Note: the PDK is modified. The flow below ran on IHP SG13G2 with a modified .lib file, in which the cells' delays, pin capacitances and power were randomly rescaled. The results are therefore not those of the original IHP SG13G2. The other PDK files (.lef, .gds, wire RC) are unchanged.

`src/rtl/pool_pkg.sv`:
```
// Shared types and default sizes for the regfilePooling read-side logic.
// Default sizes match the register file instance in regfilePooling.
package pool_pkg;

  localparam int DATA_W  = 16;
  localparam int REG_NUM = 16;
  localparam int ADDR_W  = 4;
  localparam int NWIN_W  = 8;

  typedef enum logic [1:0] {
    IDLE,
    READ,
    OUT
  } pool_rd_state_t;

endpackage

```
`src/rtl/pool_max_unit.sv`:
```
// Combinational signed maximum with a first-load select.
// On ties the accumulator (earlier entry) is kept.
module pool_max_unit #(
  parameter int W = 16
) (
  input  logic         first_i,
  input  logic [W-1:0] acc_i,
  input  logic [W-1:0] sample_i,
  output logic [W-1:0] max_o
);

  assign max_o = (first_i || ($signed(sample_i) > $signed(acc_i))) ? sample_i : acc_i;

endmodule

```
`src/rtl/pool_regfile_reader.sv`:
```
// Read-side sequencer: walks the regfile read port and emits one signed
// max per window of win_size entries on a valid/ready stream.
//
// state | meaning
// IDLE  | waiting for a start command
// READ  | capturing one regfile entry per edge into the accumulator
// OUT   | holding a window result until the downstream accepts it
module pool_regfile_reader #(
  parameter int DATA_W  = pool_pkg::DATA_W,
  parameter int REG_NUM = pool_pkg::REG_NUM,
  parameter int ADDR_W  = pool_pkg::ADDR_W,
  parameter int NWIN_W  = pool_pkg::NWIN_W
) (
  input  logic              clk,
  input  logic              nrst,
  input  logic              start,
  input  logic [ADDR_W-1:0] base_adrs,
  input  logic [ADDR_W:0]   win_size,
  input  logic [NWIN_W-1:0] num_win,
  output logic [ADDR_W-1:0] rd_adrs,
  input  logic [DATA_W-1:0] rd_data,
  output logic              m_valid,
  output logic [DATA_W-1:0] m_data,
  input  logic              m_ready,
  output logic              busy,
  output logic              done,
  output logic              err
);

  import pool_pkg::*;

  pool_rd_state_t    state_q, state_d;
  logic [ADDR_W-1:0] rd_adrs_q, rd_adrs_d;
  logic [DATA_W-1:0] acc_q, acc_d;
  logic [DATA_W-1:0] m_data_q, m_data_d;
  logic [ADDR_W:0]   cnt_q, cnt_d;
  logic [ADDR_W:0]   win_q, win_d;
  logic [NWIN_W-1:0] nwin_q, nwin_d;
  logic              m_valid_q, m_valid_d;
  logic              busy_q, busy_d;
  logic              done_q, done_d;
  logic              err_q, err_d;

  logic              cmd_legal;
  logic              first_cap;
  logic [DATA_W-1:0] max_val;

  assign cmd_legal = (win_size != '0) && (win_size <= (ADDR_W+1)'(REG_NUM)) && (num_win != '0);
  // cnt_q counts remaining captures down from win_q; full count means nothing captured yet
  assign first_cap = (cnt_q == win_q);

  pool_max_unit #(.W(DATA_W)) u_max (
    .first_i  (first_cap),
    .acc_i    (acc_q),
    .sample_i (rd_data),
    .max_o    (max_val)
  );

  always_ff @(posedge clk or negedge nrst) begin
    if (!nrst) begin
      state_q   <= IDLE;
      rd_adrs_q <= '0;
      acc_q     <= '0;
      m_data_q  <= '0;
      cnt_q     <= '0;
      win_q     <= '0;
      nwin_q    <= '0;
      m_valid_q <= 1'b0;
      busy_q    <= 1'b0;
      done_q    <= 1'b0;
      err_q     <= 1'b0;
    end else begin
      state_q   <= state_d;
      rd_adrs_q <= rd_adrs_d;
      acc_q     <= acc_d;
      m_data_q  <= m_data_d;
      cnt_q     <= cnt_d;
      win_q     <= win_d;
      nwin_q    <= nwin_d;
      m_valid_q <= m_valid_d;
      busy_q    <= busy_d;
      done_q    <= done_d;
      err_q     <= err_d;
    end
  end

  always_comb begin
    state_d   = state_q;
    rd_adrs_d = rd_adrs_q;
    acc_d     = acc_q;
    m_data_d  = m_data_q;
    cnt_d     = cnt_q;
    win_d     = win_q;
    nwin_d    = nwin_q;
    m_valid_d = m_valid_q;
    busy_d    = busy_q;
    done_d    = 1'b0;
    err_d     = 1'b0;
    case (state_q)
      IDLE: begin
        if (start) begin
          if (cmd_legal) begin
            rd_adrs_d = base_adrs;
            busy_d    = 1'b1;
            win_d     = win_size;
            nwin_d    = num_win;
            cnt_d     = win_size;
            state_d   = READ;
          end else begin
            err_d  = 1'b1;
            done_d = 1'b1;
          end
        end
      end
      READ: begin
        acc_d     = max_val;
        rd_adrs_d = rd_adrs_q + ADDR_W'(1);
        cnt_d     = cnt_q - (ADDR_W+1)'(1);
        if (cnt_q == (ADDR_W+1)'(1)) begin
          m_data_d  = max_val;
          m_valid_d = 1'b1;
          state_d   = OUT;
        end
      end
      OUT: begin
        // rd_adrs already points at the next window base, so rd_data is primed
        if (m_ready) begin
          m_valid_d = 1'b0;
          if (nwin_q > NWIN_W'(1)) begin
            nwin_d  = nwin_q - NWIN_W'(1);
            cnt_d   = win_q;
            state_d = READ;
          end else begin
            nwin_d  = '0;
            done_d  = 1'b1;
            busy_d  = 1'b0;
            state_d = IDLE;
          end
        end
      end
      default: state_d = IDLE;
    endcase
  end

  assign rd_adrs = rd_adrs_q;
  assign m_valid = m_valid_q;
  assign m_data  = m_data_q;
  assign busy    = busy_q;
  assign done    = done_q;
  assign err     = err_q;

endmodule

```
`config.mk`:
```
export PLATFORM = ihp-sg13g2
export DESIGN_NAME = pool_regfile_reader
export DESIGN_NICKNAME = d
export VERILOG_FILES = /design/src/rtl/pool_pkg.sv /design/src/rtl/pool_max_unit.sv /design/src/rtl/pool_regfile_reader.sv
export SDC_FILE = /design/constraint.sdc
export NUM_CORES = 1
export LEC_CHECK = 0
export BUFFER_PORTS_ARGS = -buffer_cell sg13g2_buf_2
export CAP_MARGIN = 20
export CORE_ASPECT_RATIO = 0.6
export CORE_UTILIZATION = 52
export DETAILED_ROUTE_END_ITERATION = 12
export LIB_FILES = /design/modified/sg13g2_stdcell_typ_1p20V_25C.lib
export PLACE_DENSITY = 0.78
export REMOVE_ABC_BUFFERS = 1
export SLEW_MARGIN = 20
export SYNTH_ARGS = -nofsm -noshare
export SYNTH_HDL_FRONTEND = slang
export SYNTH_SLANG_ARGS = --single-unit
```
`constraint.sdc`:
```
create_clock -name clk -period 0.94 [get_ports clk]
set_input_delay 0.047 -clock clk [delete_from_list [all_inputs] [get_ports clk]]
set_output_delay 0.047 -clock clk [all_outputs]
set_load 0.02 [all_outputs]
```
`ihp-sg13g2_excerpts/config.mk`:
```
# Excerpt of ihp-sg13g2/config.mk
# A value set with ?= is a default, which the design's own settings replace.
export DONT_USE_CELLS += \
sg13g2_lgcp_1 \
sg13g2_sighold \
sg13g2_slgcp_1 \
sg13g2_dfrbp_2
export CORE_MARGIN ?= 17.5
export PLACE_DENSITY ?= 0.65
export MIN_ROUTING_LAYER    ?= Metal2
export MAX_ROUTING_LAYER    ?= Metal5
```
`ihp-sg13g2_excerpts/tech.lef`:
```
# Excerpt of ihp-sg13g2/lef/sg13g2_tech.lef
LAYER Metal2
  TYPE ROUTING ;
  DIRECTION VERTICAL ;
  PITCH 0.48 ;
  WIDTH 0.20 ;
END Metal2
LAYER Metal3
  TYPE ROUTING ;
  DIRECTION HORIZONTAL ;
  PITCH 0.42 ;
  WIDTH 0.20 ;
END Metal3
LAYER Metal4
  TYPE ROUTING ;
  DIRECTION VERTICAL ;
  PITCH 0.48 ;
  WIDTH 0.20 ;
END Metal4
LAYER Metal5
  TYPE ROUTING ;
  DIRECTION HORIZONTAL ;
  PITCH 0.42 ;
  WIDTH 0.20 ;
END Metal5
# Excerpt of ihp-sg13g2/lef/sg13g2_stdcell.lef
SITE CoreSite
  CLASS CORE ;
  SIZE 0.48 BY 3.78 ;
END CoreSite
```
`ihp-sg13g2_excerpts/setRC.tcl`:
```
# Excerpt of ihp-sg13g2/setRC.tcl
# kohm/um and pF/um, for estimates until the routed wires are extracted.
set_layer_rc -layer Metal2 -resistance 2.53519E-03 -capacitance 1.69121E-04
set_layer_rc -layer Metal3 -resistance 1.54329E-03 -capacitance 1.82832E-04
set_layer_rc -layer Metal4 -resistance 6.31424E-04 -capacitance 1.66454E-04
set_layer_rc -layer Metal5 -resistance 6.84051E-04 -capacitance 8.57431E-05
set_wire_rc -signal -resistance 2.07259E-03 -capacitance 1.73072E-04
set_wire_rc -clock -resistance 2.48603E-03 -capacitance 1.44812E-04
```
`ihp-sg13g2_excerpts/modified/cells.lib`:
```
/* modified .lib (not the original values) */
/* An excerpt, not the whole library; the values are the modified ones that the flow read. Cells:
   for some kinds of gate, the type with the most instances after synthesis (run 1). Some cells of
   the worst setup path after synthesis (run 1) are included. Delay tables are given for some arcs
   of that path, cut to the rows and columns near its slews and loads. Of an arc's conditions, only
   those that set its delay on the path are kept. Further tables are examples, with their first few
   index points only. Everything else is left out. */
/* /design/modified/sg13g2_stdcell_typ_1p20V_25C.lib (modified) */
library (sg13g2_stdcell_typ_1p20V_25C) {
  delay_model : table_lookup;
  capacitive_load_unit (1,pf);
  leakage_power_unit : "1pW";
  time_unit : "1ns";
  voltage_unit : "1V";
  nom_voltage : 1.2;
  power_lut_template (POWER_7x7ds1) {
    variable_1 : input_transition_time;
    variable_2 : total_output_net_capacitance;
  }
  lu_table_template (TIMING_DELAY_7x7ds1) {
    variable_1 : input_net_transition;
    variable_2 : total_output_net_capacitance;
  }
  power_lut_template (passive_POWER_7x1ds1) {
    variable_1 : input_transition_time;
  }
  cell (sg13g2_a21oi_1) {
    area : 9.072;
    cell_leakage_power : 218.651;
    pin (Y) {
      direction : "output";
      function : "!((A1*A2)+B1)";
    }
    pin (A1) {
      direction : "input";
      capacitance : 0.00325503;
      rise_capacitance : 0.00322479;
      fall_capacitance : 0.00328527;
    }
    pin (A2) {
      direction : "input";
      capacitance : 0.00329345;
      rise_capacitance : 0.00334349;
      fall_capacitance : 0.00324341;
    }
    pin (B1) {
      direction : "input";
      capacitance : 0.00310855;
      rise_capacitance : 0.0031847;
      fall_capacitance : 0.00303241;
    }
  }
  cell (sg13g2_a22oi_1) {
    area : 10.8486;
    pin (Y) {
      direction : "output";
      function : "!((A1*A2)+(B1*B2))";
      timing () {
        related_pin : "B2";
        timing_sense : negative_unate;
        timing_type : combinational;
        when : "(A1 * !A2)";
        cell_fall (TIMING_DELAY_7x7ds1) {
          index_1 ("0.0186, 0.0966");
          index_2 ("0.001, 0.0234");
          values ( \
            "0.0249139, 0.0925258", \
            "0.0430922, 0.122702" \
          );
        }
      }
    }
    pin (A1) {
      direction : "input";
      capacitance : 0.0033519;
      rise_capacitance : 0.00332702;
      fall_capacitance : 0.00337678;
    }
    pin (A2) {
      direction : "input";
      capacitance : 0.00334335;
      rise_capacitance : 0.00339882;
      fall_capacitance : 0.00328788;
    }
    pin (B1) {
      direction : "input";
      capacitance : 0.0032809;
      rise_capacitance : 0.00342905;
      fall_capacitance : 0.00313276;
    }
    pin (B2) {
      direction : "input";
      capacitance : 0.00325662;
      rise_capacitance : 0.00332509;
      fall_capacitance : 0.00318816;
    }
  }
  cell (sg13g2_and2_1) {
    area : 9.072;
    cell_leakage_power : 313.751;
    pin (X) {
      direction : "output";
      function : "(A*B)";
      timing () {
        related_pin : "A";
        timing_sense : positive_unate;
        timing_type : combinational;
        cell_rise (TIMING_DELAY_7x7ds1) {
          index_1 ("0.0186, 0.0966");
          index_2 ("0.001, 0.0234");
          values ( \
            "0.0616567, 0.125626", \
            "0.0915931, 0.156468" \
          );
        }
      }
    }
    pin (A) {
      direction : "input";
      capacitance : 0.00226288;
      rise_capacitance : 0.00226449;
      fall_capacitance : 0.00226126;
    }
    pin (B) {
      direction : "input";
      capacitance : 0.00225715;
      rise_capacitance : 0.00230465;
      fall_capacitance : 0.00220964;
    }
  }
  cell (sg13g2_buf_1) {
    area : 7.2576;
    cell_leakage_power : 242.697;
    pin (X) {
      direction : "output";
      function : "A";
    }
    pin (A) {
      direction : "input";
      capacitance : 0.00264817;
      rise_capacitance : 0.00268249;
      fall_capacitance : 0.00261384;
    }
  }
  cell (sg13g2_buf_4) {
    area : 14.5152;
    pin (X) {
      direction : "output";
      function : "A";
      timing () {
        related_pin : "A";
        timing_sense : positive_unate;
        timing_type : combinational;
        cell_fall (TIMING_DELAY_7x7ds1) {
          index_1 ("0.0186, 0.0966, 0.174");
          index_2 ("0.001, 0.0936");
          values ( \
            "0.0480823, 0.0975174", \
            "0.0768807, 0.127092", \
            "0.0958843, 0.147702" \
          );
        }
      }
    }
    pin (A) {
      direction : "input";
      capacitance : 0.00433152;
      rise_capacitance : 0.00451526;
      fall_capacitance : 0.00414778;
    }
  }
  cell (sg13g2_dfrbpq_1) {
    area : 48.9888;
    cell_leakage_power : 878.088;
    pin (Q) {
      direction : "output";
      function : "IQ";
      timing () {
        related_pin : "CLK";
        timing_sense : non_unate;
        timing_type : rising_edge;
        cell_rise (TIMING_DELAY_7x7ds1) {
          index_1 ("0.0186, 0.0966");
          index_2 ("0.001, 0.0234, 0.039");
          values ( \
            "0.0953503, 0.135149, 0.161572", \
            "0.118269, 0.158418, 0.184912" \
          );
        }
      }
    }
    pin (CLK) {
      direction : "input";
      capacitance : 0.00362828;
      rise_capacitance : 0.00388985;
      fall_capacitance : 0.00332312;
      internal_power () {
        rise_power (passive_POWER_7x1ds1) {
          index_1 ("0.0186, 0.0966, 0.174");
          values ( \
            "0.0154655, 0.0149247, 0.0149617" \
          );
        }
      }
    }
    pin (D) {
      direction : "input";
      capacitance : 0.0018597;
      rise_capacitance : 0.00184648;
      fall_capacitance : 0.00187293;
    }
    pin (RESET_B) {
      direction : "input";
      capacitance : 0.00666352;
      rise_capacitance : 0.00667653;
      fall_capacitance : 0.00665268;
    }
    ff (IQ,IQN) {
      clear : "RESET_B'";
      clocked_on : "CLK";
      next_state : "D";
    }
  }
  cell (sg13g2_inv_1) {
    area : 5.4432;
    cell_leakage_power : 115.926;
    pin (Y) {
      direction : "output";
      function : "!(A)";
      timing () {
        related_pin : "A";
        timing_sense : negative_unate;
        timing_type : combinational;
        cell_rise (TIMING_DELAY_7x7ds1) {
          index_1 ("0.0186, 0.0966, 0.174");
          index_2 ("0.001, 0.0234, 0.039");
          values ( \
            "0.0170687, 0.0704644, 0.106354", \
            "0.0330617, 0.105725, 0.143044", \
            "0.0410512, 0.133655, 0.175327" \
          );
        }
      }
    }
    pin (A) {
      direction : "input";
      capacitance : 0.00275275;
      rise_capacitance : 0.00280243;
      fall_capacitance : 0.00270308;
    }
  }
  cell (sg13g2_mux2_1) {
    area : 18.144;
    cell_leakage_power : 389.216;
    pin (X) {
      direction : "output";
      function : "(!S*A0)+(S*A1)";
      timing () {
        related_pin : "S";
        timing_sense : negative_unate;
        timing_type : combinational;
        when : "(A0 * !A1)";
        cell_rise (TIMING_DELAY_7x7ds1) {
          index_1 ("0.0186, 0.0966, 0.174");
          index_2 ("0.001, 0.0234");
          values ( \
            "0.0843603, 0.134907", \
            "0.10867, 0.159293", \
            "0.123788, 0.174392" \
          );
        }
      }
      internal_power () {
        related_pin : "S";
        rise_power (POWER_7x7ds1) {
          index_1 ("0.0186, 0.0966, 0.174");
          index_2 ("0.001, 0.0234, 0.039");
          values ( \
            "0.0147044, 0.0153209, 0.0153655", \
            "0.0145564, 0.0151417, 0.0152363", \
            "0.0145059, 0.0149765, 0.0150763" \
          );
        }
      }
    }
    pin (A0) {
      direction : "input";
      capacitance : 0.00289177;
      rise_capacitance : 0.00293593;
      fall_capacitance : 0.0028476;
    }
    pin (A1) {
      direction : "input";
      capacitance : 0.00299999;
      rise_capacitance : 0.00304398;
      fall_capacitance : 0.00295601;
    }
    pin (S) {
      direction : "input";
      capacitance : 0.00525232;
      rise_capacitance : 0.00530045;
      fall_capacitance : 0.00520419;
    }
  }
  cell (sg13g2_nand2_1) {
    area : 7.2576;
    cell_leakage_power : 178.74;
    pin (Y) {
      direction : "output";
      function : "!(A*B)";
    }
    pin (A) {
      direction : "input";
      capacitance : 0.00288593;
      rise_capacitance : 0.00292764;
      fall_capacitance : 0.00284422;
    }
    pin (B) {
      direction : "input";
      capacitance : 0.00297812;
      rise_capacitance : 0.00309603;
      fall_capacitance : 0.0028602;
    }
  }
  cell (sg13g2_nand4_1) {
    area : 10.8864;
    pin (Y) {
      direction : "output";
      function : "!(A*B*C*D)";
      timing () {
        related_pin : "B";
        timing_sense : negative_unate;
        timing_type : combinational;
        cell_fall (TIMING_DELAY_7x7ds1) {
          index_1 ("0.0186, 0.0966, 0.174");
          index_2 ("0.001, 0.0234");
          values ( \
            "0.0633886, 0.221786", \
            "0.086423, 0.25029", \
            "0.102827, 0.27732" \
          );
        }
      }
    }
    pin (A) {
      direction : "input";
      capacitance : 0.00287103;
      rise_capacitance : 0.00290247;
      fall_capacitance : 0.00283958;
    }
    pin (B) {
      direction : "input";
      capacitance : 0.00301034;
      rise_capacitance : 0.00310698;
      fall_capacitance : 0.00291369;
    }
    pin (C) {
      direction : "input";
      capacitance : 0.00302907;
      rise_capacitance : 0.00313842;
      fall_capacitance : 0.00291972;
    }
    pin (D) {
      direction : "input";
      capacitance : 0.00299934;
      rise_capacitance : 0.00312127;
      fall_capacitance : 0.00287742;
    }
  }
  cell (sg13g2_nor2_1) {
    area : 7.2576;
    cell_leakage_power : 121.898;
    pin (Y) {
      direction : "output";
      function : "!(A+B)";
    }
    pin (A) {
      direction : "input";
      capacitance : 0.00340556;
      rise_capacitance : 0.00337364;
      fall_capacitance : 0.00343748;
    }
    pin (B) {
      direction : "input";
      capacitance : 0.00326935;
      rise_capacitance : 0.0033519;
      fall_capacitance : 0.00318678;
    }
  }
  cell (sg13g2_nor3_1) {
    area : 9.072;
    pin (Y) {
      direction : "output";
      function : "!(A+B+C)";
      timing () {
        related_pin : "B";
        timing_sense : negative_unate;
        timing_type : combinational;
        cell_rise (TIMING_DELAY_7x7ds1) {
          index_1 ("0.0966, 0.174");
          index_2 ("0.001, 0.0234, 0.039");
          values ( \
            "0.0492063, 0.152436, 0.222373", \
            "0.0573357, 0.165818, 0.235796" \
          );
        }
      }
    }
    pin (A) {
      direction : "input";
      capacitance : 0.0033723;
      rise_capacitance : 0.00332655;
      fall_capacitance : 0.00341804;
    }
    pin (B) {
      direction : "input";
      capacitance : 0.00338493;
      rise_capacitance : 0.00337417;
      fall_capacitance : 0.00339571;
    }
    pin (C) {
      direction : "input";
      capacitance : 0.00324661;
      rise_capacitance : 0.00333332;
      fall_capacitance : 0.0031599;
    }
  }
  cell (sg13g2_o21ai_1) {
    area : 9.072;
    cell_leakage_power : 176.03;
    pin (Y) {
      direction : "output";
      function : "!((A1+A2)*B1)";
      timing () {
        related_pin : "A1";
        timing_sense : negative_unate;
        timing_type : combinational;
        cell_fall (TIMING_DELAY_7x7ds1) {
          index_1 ("0.0186, 0.0966");
          index_2 ("0.001, 0.0234");
          values ( \
            "0.0310496, 0.0947273", \
            "0.0490522, 0.118292" \
          );
        }
      }
      internal_power () {
        related_pin : "B1";
        rise_power (POWER_7x7ds1) {
          index_1 ("0.0186, 0.0966");
          index_2 ("0.001, 0.0234");
          values ( \
            "0.00333145, 0.00434171", \
            "0.00302975, 0.00387741" \
          );
        }
      }
    }
    pin (A1) {
      direction : "input";
      capacitance : 0.00370871;
      rise_capacitance : 0.0038106;
      fall_capacitance : 0.00360681;
    }
    pin (A2) {
      direction : "input";
      capacitance : 0.00367466;
      rise_capacitance : 0.00388029;
      fall_capacitance : 0.00346903;
    }
    pin (B1) {
      direction : "input";
      capacitance : 0.00353059;
      rise_capacitance : 0.00362958;
      fall_capacitance : 0.0034316;
    }
  }
  cell (sg13g2_or2_1) {
    area : 9.072;
    cell_leakage_power : 175.789;
    pin (X) {
      direction : "output";
      function : "(A+B)";
      timing () {
        related_pin : "A";
        timing_sense : positive_unate;
        timing_type : combinational;
        cell_rise (TIMING_DELAY_7x7ds1) {
          index_1 ("0.0186, 0.0966, 0.174");
          index_2 ("0.001, 0.0234, 0.039");
          values ( \
            "0.0326927, 0.0709578, 0.0961489", \
            "0.0542476, 0.0928162, 0.118038", \
            "0.0681483, 0.107221, 0.132419" \
          );
        }
      }
    }
    pin (A) {
      direction : "input";
      capacitance : 0.00222187;
      rise_capacitance : 0.00221337;
      fall_capacitance : 0.00223037;
    }
    pin (B) {
      direction : "input";
      capacitance : 0.00206741;
      rise_capacitance : 0.00211406;
      fall_capacitance : 0.00202074;
    }
  }
  cell (sg13g2_xnor2_1) {
    area : 14.5152;
    cell_leakage_power : 373.953;
    pin (Y) {
      direction : "output";
      function : "!(A^B)";
      timing () {
        related_pin : "A";
        timing_sense : positive_unate;
        timing_type : combinational;
        when : "B";
        cell_rise (TIMING_DELAY_7x7ds1) {
          index_1 ("0.0186, 0.0966");
          index_2 ("0.001, 0.0234");
          values ( \
            "0.0678201, 0.13104", \
            "0.0966363, 0.160772" \
          );
        }
      }
    }
    pin (A) {
      direction : "input";
      capacitance : 0.00601532;
      rise_capacitance : 0.00605083;
      fall_capacitance : 0.0059798;
    }
    pin (B) {
      direction : "input";
      capacitance : 0.00544449;
      rise_capacitance : 0.00546728;
      fall_capacitance : 0.0054217;
    }
  }
}
```
(results with the modified .lib)
---- Word-level counts from Yosys, hierarchy flattened ----
Index checks and enable logic that the tools add are counted.
storage, ports and cells
  bits in registers ....................... 60
  logic and storage cells ................. 79
  input port bits ......................... 37
  output and inout bits ................... 24
operators by class
  order comparisons ....................... 3
  add/sub/neg operators ................... 3
  reductions and logical operators ........ 18
  eq/ne operators ......................... 10
  multiplexer cells ....................... 34
operator list
  kind                                                                             count
  8-bit two-way mux                                                                4
  5-bit two-way mux                                                                4
  16-bit greater-than comparator                                                   1
  16-bit two-way mux                                                               1
  8-bit case mux with 2 select lines                                               1
  5-bit case mux with 3 select lines                                               1
  1-bit two-way mux                                                                12
  2-bit inequality test, second input constant                                     6
  5-bit AND reduction                                                              2
  3-bit AND reduction                                                              3
  8-bit by 1-bit greater-than comparator with 1-bit output, second input constant  1
  2-bit two-way mux                                                                4
  4-bit two-way mux                                                                2
  4-bit case mux with 2 select lines                                               1
  4-bit AND reduction                                                              2
  8-bit nonzero test                                                               1
  8-bit by 1-bit subtractor with 8-bit output, second input constant               1
  1-bit case mux with 2 select lines                                               3
  2-bit case mux with 3 select lines                                               1
  2-bit nonzero test                                                               3
  5-bit by 1-bit equality test with 1-bit output, second input constant            1
  5-bit equality test                                                              1
  5-bit less-or-equal comparator, second input constant                            1
  5-bit nonzero test                                                               1
  other kinds (9)                                                                  10

---- Depth between registers and ports, before layout ----
Gate-level depths: netlist (run 1).
  depth after elaboration ................. 6
  depth in mapped cells ................... 10
  gate-level depth less buffers ........... 7

---- By module ----
A second synthesis (run 1) with hierarchy kept.
second synthesis, totals
  cells, all modules ...................... 368
  area total of the unflattened synthesis .. 6377.0 um2
modules (own cells, without submodules)
  module               cells an instance  sequential area each (um2)  instances  area an instance (um2)
  pool_regfile_reader  283                2939.3                      1          5377.3
  pool_max_unit        85                 0.0                         1          999.7

---- Worst setup path after synthesis (run 1) ----
Ideal clock, no wire load.
  path type ............................... reg-to-reg
  from .................................... register acc_q[10]
  to ...................................... register acc_q[14]
  path buffers ............................ 3
  path slack .............................. -34 ps
  cell stages (with the launch flop) ...... 11
  required time ........................... 869 ps
  data arrival time ....................... 904 ps
  clock period less this slack ............ 974 ps
  library setup time ...................... 71 ps
  cell sequence ........................... dfrbpq_1 > xnor2_1 > nand4_1 > nor3_1 > a22oi_1 > a221oi_1 > buf_4 > o21ai_1 > buf_4 > buf_16 > mux2_1
between the ends
  word-level cells in the longest chain between the ends .. 3
RTL lines
  what                            line                       RTL
  from (decl)                     pool_regfile_reader.sv:34  logic [DATA_W-1:0] acc_q, acc_d;
  from (signal assigned)          pool_regfile_reader.sv:63  acc_q <= '0;
  from (signal assigned)          pool_regfile_reader.sv:75  acc_q <= acc_d;
  16-bit greater-than comparator  pool_max_unit.sv:12        assign max_o = (first_i || ($signed(sample_i) > $signed(acc_i))) ? sample_i : acc_i;
  1-bit logical OR                pool_max_unit.sv:12
  16-bit two-way mux              pool_max_unit.sv:12
Every way passes these cells.
A chain may end at the register's enable or synchronous reset.

---- Final worst setup path (run 1) ----
  from .................................... register acc_q[12]
  to ...................................... register acc_q[2]
Same word-level chain as after synthesis.

---- Use of the excerpt's cells after synthesis (run 1) ----
instances and area
  library cell      count  area of all instances (um2)
  dfrbpq_1          60     2939.3
  o21ai_1           56     508.0
  nand2_1           51     370.1
  nor2_1            27     196.0
  mux2_1            25     453.6
  a21oi_1           20     181.4
  and2_1            17     154.2
  a22oi_1           15     162.7
  inv_1             13     70.8
  buf_1             10     72.6
  nor3_1            9      81.6
  xnor2_1           8      116.1
  or2_1             4      36.3
  buf_4             3      43.5
  nand4_1           3      32.7
  other types (15)  83     947.1
  all cells         404    6366.2

---- Cell delays on the worst setup path before layout (run 1) ----
Ideal clock, no wire load.
start of the path
  path type ............................... reg-to-reg
  clock arrival at the launching flip-flop .. 0.0000 ns
arc by arc
  library cell  pins    edge in and out  input slew (ns)  fanout  load (pF)  cell delay (ns)  arrival at the output (ns)
  dfrbpq_1      CLK->Q  rise->rise       0.0000           4       0.0152     0.1152           0.1152
  xnor2_1       A->Y    rise->rise       0.0438           2       0.0062     0.0919           0.2070
  nand4_1       B->Y    rise->fall       0.0770           2       0.0066     0.1211           0.3282
  nor3_1        B->Y    fall->rise       0.1028           1       0.0033     0.0606           0.3888
  a22oi_1       B2->Y   rise->fall       0.0454           1       0.0032     0.0383           0.4271
  a221oi_1      A1->Y   fall->rise       0.0358           1       0.0045     0.1041           0.5312
  buf_4         A->X    rise->rise       0.0906           8       0.0282     0.1015           0.6327
  o21ai_1       A1->Y   rise->fall       0.0365           1       0.0042     0.0443           0.6770
  buf_4         A->X    fall->fall       0.0329           6       0.0456     0.0772           0.7543
  buf_16        A->X    fall->fall       0.0378           10      0.0520     0.0627           0.8170
  mux2_1        S->X    fall->rise       0.0202           1       0.0018     0.0868           0.9037
at the end point
  data arrival time ....................... 0.9037 ns
  required time ........................... 0.8692 ns
  path slack .............................. -0.0345 ns

(results with the modified .lib)
==> results of run 1 <==
==> cell usage after synthesis (7+ instances only) <==
master | instances | area (um^2)
nand2b_1 | 18 | 163
buf_2 | 7 | 63.5
nor3_1 | 9 | 81.6
o21ai_1 | 56 | 508
and2_1 | 17 | 154
a21o_1 | 18 | 229
a22oi_1 | 15 | 163
a21oi_1 | 20 | 181
nor2b_1 | 11 | 99.8
nand2_1 | 51 | 370
mux2_1 | 25 | 454
nor2_1 | 27 | 196
xnor2_1 | 8 | 116
buf_1 | 10 | 72.6
dfrbpq_1 | 60 | 2940
inv_1 | 13 | 70.8
==> kinds of logic (layout without fill, tap and decap cells) <==
logic type                after synthesis  in the layout  share of synthesized area [%]
muxes                                  25             25                           7.13
DFF                                    60             60                           46.2
xor gates and xnor gates               13             13                           2.96
buffers and inverters                  36            191                           5.13
AOI/OAI and AO/OA                     113            113                           17.9
and+or+nand+nor                       157            157                           20.7
==> critical path: stages, from the launching register on <==
cell,delay (ns)
dfrbpq_2,0.12
nand2b_1,0.07
and2_1,0.09
nand3b_1,0.11
nor4_1,0.10
a221oi_1,0.09
o21ai_1,0.13
buf_4,0.13
mux2_1,0.13
==> stage by stage <==
| step | hold slack [ns] | total power, mW | setup TNS [ns] | utilization (%) | cells |
|---|---|---|---|---|---|
| global placement | 0.170 | 13.7 | -0.667 | 60.7 | 500 |
| floorplan | 0.0997 | 11.5 | -13.56 | - | 382 |
| CTS | 0.00933 | 20.0 | -1.38 | 71.7 | 552 |
| detailed placement | 0.171 | 13.9 | -1.44 | 60.7 | 500 |
| global route | 0.00702 | 20.8 | -3.52 | 72.1 | 559 |
| finish | 0.0245 | 20.1 | -2.04 | 72.1 | 559 |
==> report_power, final <==
group          internal, mW  total [mW]  switching, mW
Clock                  4.73        5.87           1.15
Combinational          3.77        6.31           2.54
Sequential             7.26        7.93          0.670
==> metal layers <==
layer	up-vias	routed length [um]	share of wire [%]	GRT usage [%]
Metal1	1753	-	-	-
Metal5	-	28	0.19	0
Metal3	135	6620	45	15.2
Metal4	3	778	5.2	0.130
Metal2	1659	7430	50	24.0
==> layout make-up <==
type	count	area, um^2
Multi-Input combinational cell	308	3110
Timing Repair Buffer	156	1600
Inverter	14	78.0
Clock buffer	21	807
Sequential cell	60	2950
Fill cell	530	3310
==> flip-flops by register name, indices dropped and copies added, names as in the netlist <==
signal	count
state_q	2
done	1
win_q	5
err	1
busy	1
acc_q	16
m_data	16
cnt_q	5
rd_adrs	4
m_valid	1
nwin_q	8
==> worst paths after layout <==
kind / end / slack (ns) / depth (start not counted)
worst max-delay path: acc_q[2] / -0.09 / 8
worst min-delay path: m_data[4] / 0.02 / 3
worst max register to register: acc_q[2] / -0.09 / 8
worst min register to register: m_data[15] / 0.18 / 2
max in group asynchronous: nwin_q[0] / 0.62 / 3
min in group asynchronous: m_data[4] / 0.04 / 2
==> timing repair <==
item / in CTS / in global routing
hold buffers: 28 / 0
setup buffers: 3 / 10
hold endpoints to repair: 29 / 0
pin swaps: 14 / 12
gates resized for setup: 5 / 6
endpoints found under the setup margin: 30 / 50
==> impl_metrics.toml, run 1 <==
[yosys]
synth_seq_cells = 60
syn_area_per_cell_um2 = 15.8
synth_cell_types = 30
ys_warn_count = 1
synthCells = 404
seq_area_frac_synth_pct = 46.2
netlist_area_um2 = 6370
synth_flop_cell = "dfrbpq_1"

[sta]
fmax_ghz = 0.972
drv_fanout = 1
finalWorstSetupSlack_ns = -0.0889
setup_viol = 30
period_share_pct = 109
drv_slew = 0
skew_ns = 0.00528
fin_crit_ns = 1.03
slew-limit-headroom_pct = 90.4
rsz0062_at_grt = "yes"
tightest_slew_ns = 0.241
final-hold-violation-count = 0

[clocking]
cts-root-buf = "buf_8"
cts.sinks = 60
cts_made_buffers = 17
clock_latency_ns = 0.23
htreeDepth = 4
cts_buffer_depth = 2
cts.clk_slew.worst_paths_ns = 0.02
cts_tree = "built"

[floorplan]
start_util_pct = 53.7
dieHeight_um = 121
n_tap_cell = 0
fp.dieArea_um2 = 21500
die-width_um = 178
num_rows = 22
core_area_um2 = 11900
io_pins = 61

[status]
outcome = "complete, but fails checks"
violations = "max-fanout violations, negative setup slack"

[job]
max_cap_viol_count = 0

[route]
drt_iter0_drc = 254
routed_via_density = 6.35
first_pass_iters = 4
routedWlPerCell_um = 26.6
ant_nets = 0
dr_total_vias = 3550
route.detailed.drc = 0
drt_wl_total_um = 14900

[setup_path]
r2r_start = "acc_q[12]"
worst_ep_arrival_time_ns = 1.19
crit_path_end_kind = "flip-flop"
cp-start-kind = "flip-flop"
crit_path_max_fanout = 8
startpoint = "acc_q[12]"
worstPathRequired_ns = 1.10
worstSetupPathType = "reg2reg"

[global_routing]
grt_max_degree = 17
grt_pass1_vias = 3549
grt_pass1_wl_um = 23100
grt_usage_pct = 9.56
grt_overflow = 0
grt_antenna_before_repair = 0

[layout]
layout_commonest_cell = "buf_2"
drive_gt1_share_pct = 19.0
layout_common_cells = "70 x buf_2, 56 x o21ai_1, 56 x dfrbpq_1"
nNetsFinal = 594
antenna_cells = 0
stdcell_area_um2 = 8550
area_delta_synth_final_pct = 34.3

[place]
place_ws_ns = -0.0582
portBuffers = 60
globalplace.congestion = 0.499
placed_area_um2 = 7200
dp_hpwl_um = 10400

[worst_hold_path]
hp-class = "in2reg"
min_from = "rd_data[4]"

[power]
irDropWorstVdd_uv = 88900
pwr_density_cell_nw_per_um2 = 2350
p_leak_nw = 482
No activity file was read; power rests on OpenSTA's default activity.
==> run 2, diff against run 1 <==
- RECOVER_POWER: not set -> 100
(results with the modified .lib)
==> run 2 against run 1 <==
The run still ends with max-fanout violations, negative setup slack unresolved. Register-to-register slack is essentially flat. First-iteration DRC count is 7.5% lower. Worst setup slack better by 0.0013 ns. Global-route usage unchanged. Clock skew is 0.0014 ns higher. Design area fell by 0.81%. Total power down 0.96%. Via count grew 0.23%. Critical path type unchanged. Largest cell class unchanged. Largest power group unchanged.
==> impl_metrics.toml, run 2 (synthesis gave the netlist of run 1 again) <==
[route]
routed_via_density = 6.36
first_pass_iters = 4
route.detailed.drc = 0
dr_total_vias = 3558
dr_wl_metal4_um = 750
ant_nets = 0
drt_wl_total_um = 14800
drt_iter0_drc = 235
routedWlPerCell_um = 26.5
wl_metal2_um = 7410
dr_wl_metal3_um = 6660

[layout]
layout_common_cells = "82 x buf_1, 56 x o21ai_1, 56 x dfrbpq_1"
nNetsFinal = 594
antenna_cells = 0
drive_gt1_share_pct = 13.2
stdcell_count = 559
layout_commonest_cell = "buf_1"
final_util_pct = 71.5
area_delta_synth_final_pct = 33.2

[setup_path]
worstPathRequired_ns = 1.10
worstSetupPathType = "reg2reg"
crit_path_max_fanout = 8
worst_ep_arrival_time_ns = 1.19
r2r_cells = 8
cp-start-kind = "flip-flop"
crit_path_end_kind = "flip-flop"
startpoint = "acc_q[13]"
critPathCapture = "acc_q[2]"
reg2reg_slack_ns = -0.09
r2r_start = "acc_q[13]"
r2r_end = "acc_q[2]"

[power]
p_clk_share_pct = 29.5
p_total_mw = 19.9
p_sw_mw = 4.35
p_leak_nw = 480
sequentialPowerShare_pct = 39.8
power.internal_mw = 15.6
pwr_density_cell_nw_per_um2 = 2350
netSwitchingFraction_pct = 21.8
power_frac_comb_pct = 30.7
irDropWorstVdd_uv = 55000

[clocking]
clock_latency_ns = 0.24
htreeDepth = 4
cts_buffer_depth = 2
cts.sinks = 60
cts-root-buf = "buf_8"
cts.clk_slew.worst_paths_ns = 0.02
cts_tree = "built"
cts_made_buffers = 17

[sta]
final-hold-violation-count = 0
rsz0062_at_grt = "yes"
fin_crit_ns = 1.03
period_share_pct = 109
drv_slew = 0
skew_ns = 0.00670
finalWorstSetupSlack_ns = -0.0876
fmax_ghz = 0.973
slew-limit-headroom_pct = 90.3
drv_fanout = 1
setup_viol = 30
tightest_slew_ns = 0.242

[floorplan]
die-width_um = 178
io_pins = 61
num_rows = 22
n_tap_cell = 0
dieHeight_um = 121
core_area_um2 = 11900
start_util_pct = 53.7
fp.dieArea_um2 = 21500

[global_routing]
grt_antenna_before_repair = 0
grt_pass1_vias = 3549
grt_pass1_wl_um = 23100
grt_max_degree = 17
grt_overflow = 0
grt_usage_pct = 9.56

[status]
outcome = "complete, but fails checks"
violations = "max-fanout violations, negative setup slack"

[place]
dp_hpwl_um = 10400
dp.cells = 500
globalplace.congestion = 0.499
portBuffers = 60

[job]
max_cap_viol_count = 0

[worst_hold_path]
hp-class = "in2reg"
-- run 2: cell count changes in the layout (fill, tap and decap cells not counted) --
| cell | previous run | this run |
|---|---|---|
| buf_1 | 50 | 82 |
| buf_4 | 8 | 6 |
| buf_2 | 70 | 40 |
-- run 2: area by class of cell --
class	instances	area, um^2
fill	542	3370
multi-input combinational	308	3110
timing repair buffer	156	1530
clock buffer	21	807
inverter	14	78.0
sequential	60	2950
-- run 2: how the worst min path moves through the flow --
stage	startpoint	to	slack (ns)	cells after the start
global placement	m_ready	state_q[1]	0.17	2
finish	rd_data[4]	m_data[4]	0.02	3
CTS	rd_data[4]	m_data[4]	0.009	3
detailed placement	m_ready	state_q[1]	0.17	2
global route	rd_data[4]	m_data[4]	0.007	3
floorplan	m_ready	state_q[1]	0.1	1
-- run 2: timing repair --
action / in CTS / in global routing
setup buffers: 3 / 10
gates cloned: 0 / 0
resized for setup: 5 / 6
hold buffers: 28 / 0
pin swaps: 14 / 12
endpoints found under the setup margin: 30 / 50
hold endpoints to repair: 29 / 0
-- run 2: routing by layer --
layer | track usage, % | part of all wire, %
Metal5 | 0 | 0.081
Metal4 | 0.130 | 5.1
Metal3 | 15.2 | 45
Metal2 | 24.0 | 50
-- run 2: stage by stage --
stage	area (um^2)	hold slack [ns]	setup TNS [ns]	worst slack [ns]
after floorplan	6120	0.0997	-13.56	-0.587
after global placement	7200	0.170	-0.667	-0.0288
after detailed placement	7200	0.171	-1.44	-0.0582
after CTS	8500	0.00933	-1.38	-0.0621
after global routing	8480	0.00702	-3.67	-0.138
final	8480	0.0232	-1.87	-0.0876
-- run 2: power groups by stage --
stage | registers, mW | logic [mW] | clock network [mW]
final | 7.92 | 6.12 | 5.88
after global routing | 8.04 | 6.54 | 6.01
after CTS | 7.92 | 6.18 | 5.91
after detailed placement | 7.92 | 5.94 | 0
after global placement | 7.86 | 5.82 | 0
after floorplan | 8.09 | 3.42 | 0
-- run 2: worst max-delay path, stage by stage, from the launching register on --
cell and delay, ns:
dfrbpq_2 0.12, xor2_1 0.10, nor3_2 0.06, nand3b_1 0.11, nor4_1 0.10, a221oi_1 0.08, o21ai_1 0.12, buf_4 0.13
mux2_1 0.13
==> run 3, diff against run 2 <==
- SYNTH_HIERARCHICAL: not set -> 1
(results with the modified .lib)
==> run 3 against run 2 <==
The run still ends with max-fanout violations, negative setup slack unresolved. Die area rose by 0.13%. Via count fell by 6.6%. Total power rose by 2.0%. Core utilization fell by 0.75 points.
==> impl_metrics.toml, run 3 <==
[layout]
drive_gt1_share_pct = 13.4
area_delta_synth_final_pct = 31.6
nNetsFinal = 563
final_util_pct = 70.8
stdcell_area_um2 = 8390
layout_common_cells = "102 x buf_1, 57 x dfrbpq_1, 55 x mux2_1"
stdcell_count = 528
antenna_cells = 0
layout_commonest_cell = "buf_1"

[clocking]
cts.sinks = 60
cts.clk_slew.worst_paths_ns = 0.02
clock_latency_ns = 0.23
cts-root-buf = "buf_8"
htreeDepth = 4
cts_made_buffers = 17
cts_tree = "built"
cts_buffer_depth = 2

[route]
drt_iter0_drc = 246
routed_via_density = 6.29
first_pass_iters = 4
routedWlPerCell_um = 27.0
route.detailed.drc = 0
drt_wl_total_um = 14200
ant_nets = 0
dr_total_vias = 3322

[yosys]
seq_area_frac_synth_pct = 46.1
syn_area_per_cell_um2 = 17.3
yosysTopAreaCellShare_pct = 46.1
yosysTopAreaCell = "dfrbpq_1"
synth_commonest_cells = "60 x dfrbpq_1, 55 x mux2_1, 33 x o21ai_1, 21 x nand2_1, 19 x inv_1"
synth_cell_types = 34
synthTopCellsByArea = "dfrbpq_1 46%, mux2_1 16%, o21ai_1 4.7%, a21oi_1 2.6%, a22oi_1 2.6%"
synthCells = 368
synth.most_common_cell = "dfrbpq_1"
synth_seq_cells = 60
synth_flop_cell = "dfrbpq_1"
netlist_area_um2 = 6380
ys_warn_count = 4

[place]
dp_hpwl_um = 10600
dp.cells = 488
portBuffers = 60
placed_area_um2 = 7350
globalplace.congestion = 0.476

[floorplan]
n_tap_cell = 0
core_area_um2 = 11900
io_pins = 61
num_rows = 22
die-width_um = 178
dieHeight_um = 121
fp.dieArea_um2 = 21500
start_util_pct = 53.8

[sta]
skew_ns = 0.00656
period_share_pct = 123
fmax_ghz = 0.866
rsz0062_at_grt = "yes"
final-hold-violation-count = 0
tightest_slew_ns = 0.231
drv_fanout = 1
drv_slew = 0
fin_crit_ns = 1.15
slew-limit-headroom_pct = 90.8
setup_viol = 30
setup_tns_ns = -5.90
finalWorstSetupSlack_ns = -0.214

[global_routing]
grt_usage_pct = 9.28
grt_max_degree = 17
grt_antenna_before_repair = 0
grt_pass1_vias = 3556
grt_pass1_wl_um = 22500
grt_overflow = 0

[setup_path]
cp.depth = 9
max_stage_delay_ns = 0.17
path_cells = "xnor2_1, and2_1, and4_1, and4_1, a21oi_2, a21oi_2, buf_8, mux2_1, mux2_1"
cp-start-kind = "flip-flop"
r2r_end = "acc_q[5]"
r2r_start = "acc_q[11]"
worst_ep_arrival_time_ns = 1.31
crit_path_end_kind = "flip-flop"
worstPathRequired_ns = 1.10
cp_top_family = "simple AND/OR/NAND/NOR gates"
r2r_cells = 9
reg2reg_slack_ns = -0.21
crit_path_max_fanout = 8
worst-path-buf-inv = 1
crit_path_top_delay_cell = "and4_1"
worstSetupPathType = "reg2reg"

[power]
irDropWorstVdd_uv = 33900
p_leak_nw = 486
pwr_density_cell_nw_per_um2 = 2420
p_total_mw = 20.3

[worst_hold_path]
hp-class = "in2reg"
whs_path_depth = 4
min_from = "num_win[4]"
min_to = "nwin_q[4]"

[status]
outcome = "complete, but fails checks"
violations = "max-fanout violations, negative setup slack"

[job]
max_cap_viol_count = 0
-- run 3: cell types whose count changed after synthesis, moves of 7 or more --
cell,delta
mux2_1,+30
o21ai_1,-23
a21o_1,-13
nand2b_1,-8
nor2_1,-9
and2_1,-7
nand2_1,-30
-- run 3: worst reg2reg max path, stage by stage, from the launching register on --
cell	delay, ns
dfrbpq_2	0.11
xnor2_1	0.08
and2_1	0.11
and4_1	0.17
and4_1	0.17
a21oi_2	0.03
a21oi_2	0.10
buf_8	0.09
mux2_1	0.13
mux2_1	0.09
-- run 3: metal layers --
| metal | vias to the layer above | track usage, % | routed length, um |
|---|---|---|---|
| Metal1 | 1694 | - | - |
| Metal2 | 1531 | 22.2 | 7100 |
| Metal3 | 95 | 15.7 | 6690 |
| Metal4 | 2 | 0.0217 | 450 |
| Metal5 | - | 0 | 0 |
-- run 3: cell families after synthesis --
kind of cell | synth area share (%)
muxes | 15.6
buffers and inverters | 4.61
AOI/OAI and AO/OA | 12.6
xor gates and xnor gates | 2.96
and+or+nand+nor | 18.1
DFF | 46.1
-- run 3: worst max-delay path by stage --
stage | startpoint | end | slack (ns)
floorplan | state_q[1] | nwin_q[0] | -0.28
global placement | acc_q[9] | m_data[3] | -0.13
detailed placement | acc_q[11] | m_data[1] | -0.16
CTS | acc_q[13] | acc_q[5] | -0.17
global route | acc_q[11] | acc_q[5] | -0.26
finish | acc_q[11] | acc_q[5] | -0.21
-- run 3: cell type report --
type,instances,area (um^2)
clock buffer,21,807
inverter,21,118
sequential,60,2940
multi-input combinational,271,3160
fill,534,3460
timing repair buffer,155,1370
-- run 3: report_power, final --
part           switching, mW  internal, mW
Clock                   1.11          4.72
Sequential             0.676          7.29
Combinational           2.42          4.09
Total                   4.21          16.1
-- run 3: metrics by stage --
step                      hold WS [ns]  setup WS, ns
after floorplan                 0.0997        -0.280
after global placement           0.170        -0.133
after detailed placement         0.176        -0.156
after CTS                     0.000581        -0.174
after global routing           0.00484        -0.262
final                           0.0180        -0.214
-- run 3: what timing repair did --
| action | CTS | global route |
|---|---|---|
| pin swaps | 10 | 5 |
| endpoints found under the hold margin | 17 | 0 |
| gates resized for setup | 4 | 2 |
| hold buffers | 16 | 0 |
| endpoints found under the setup margin | 31 | 34 |
| setup buffers | 4 | 0 |
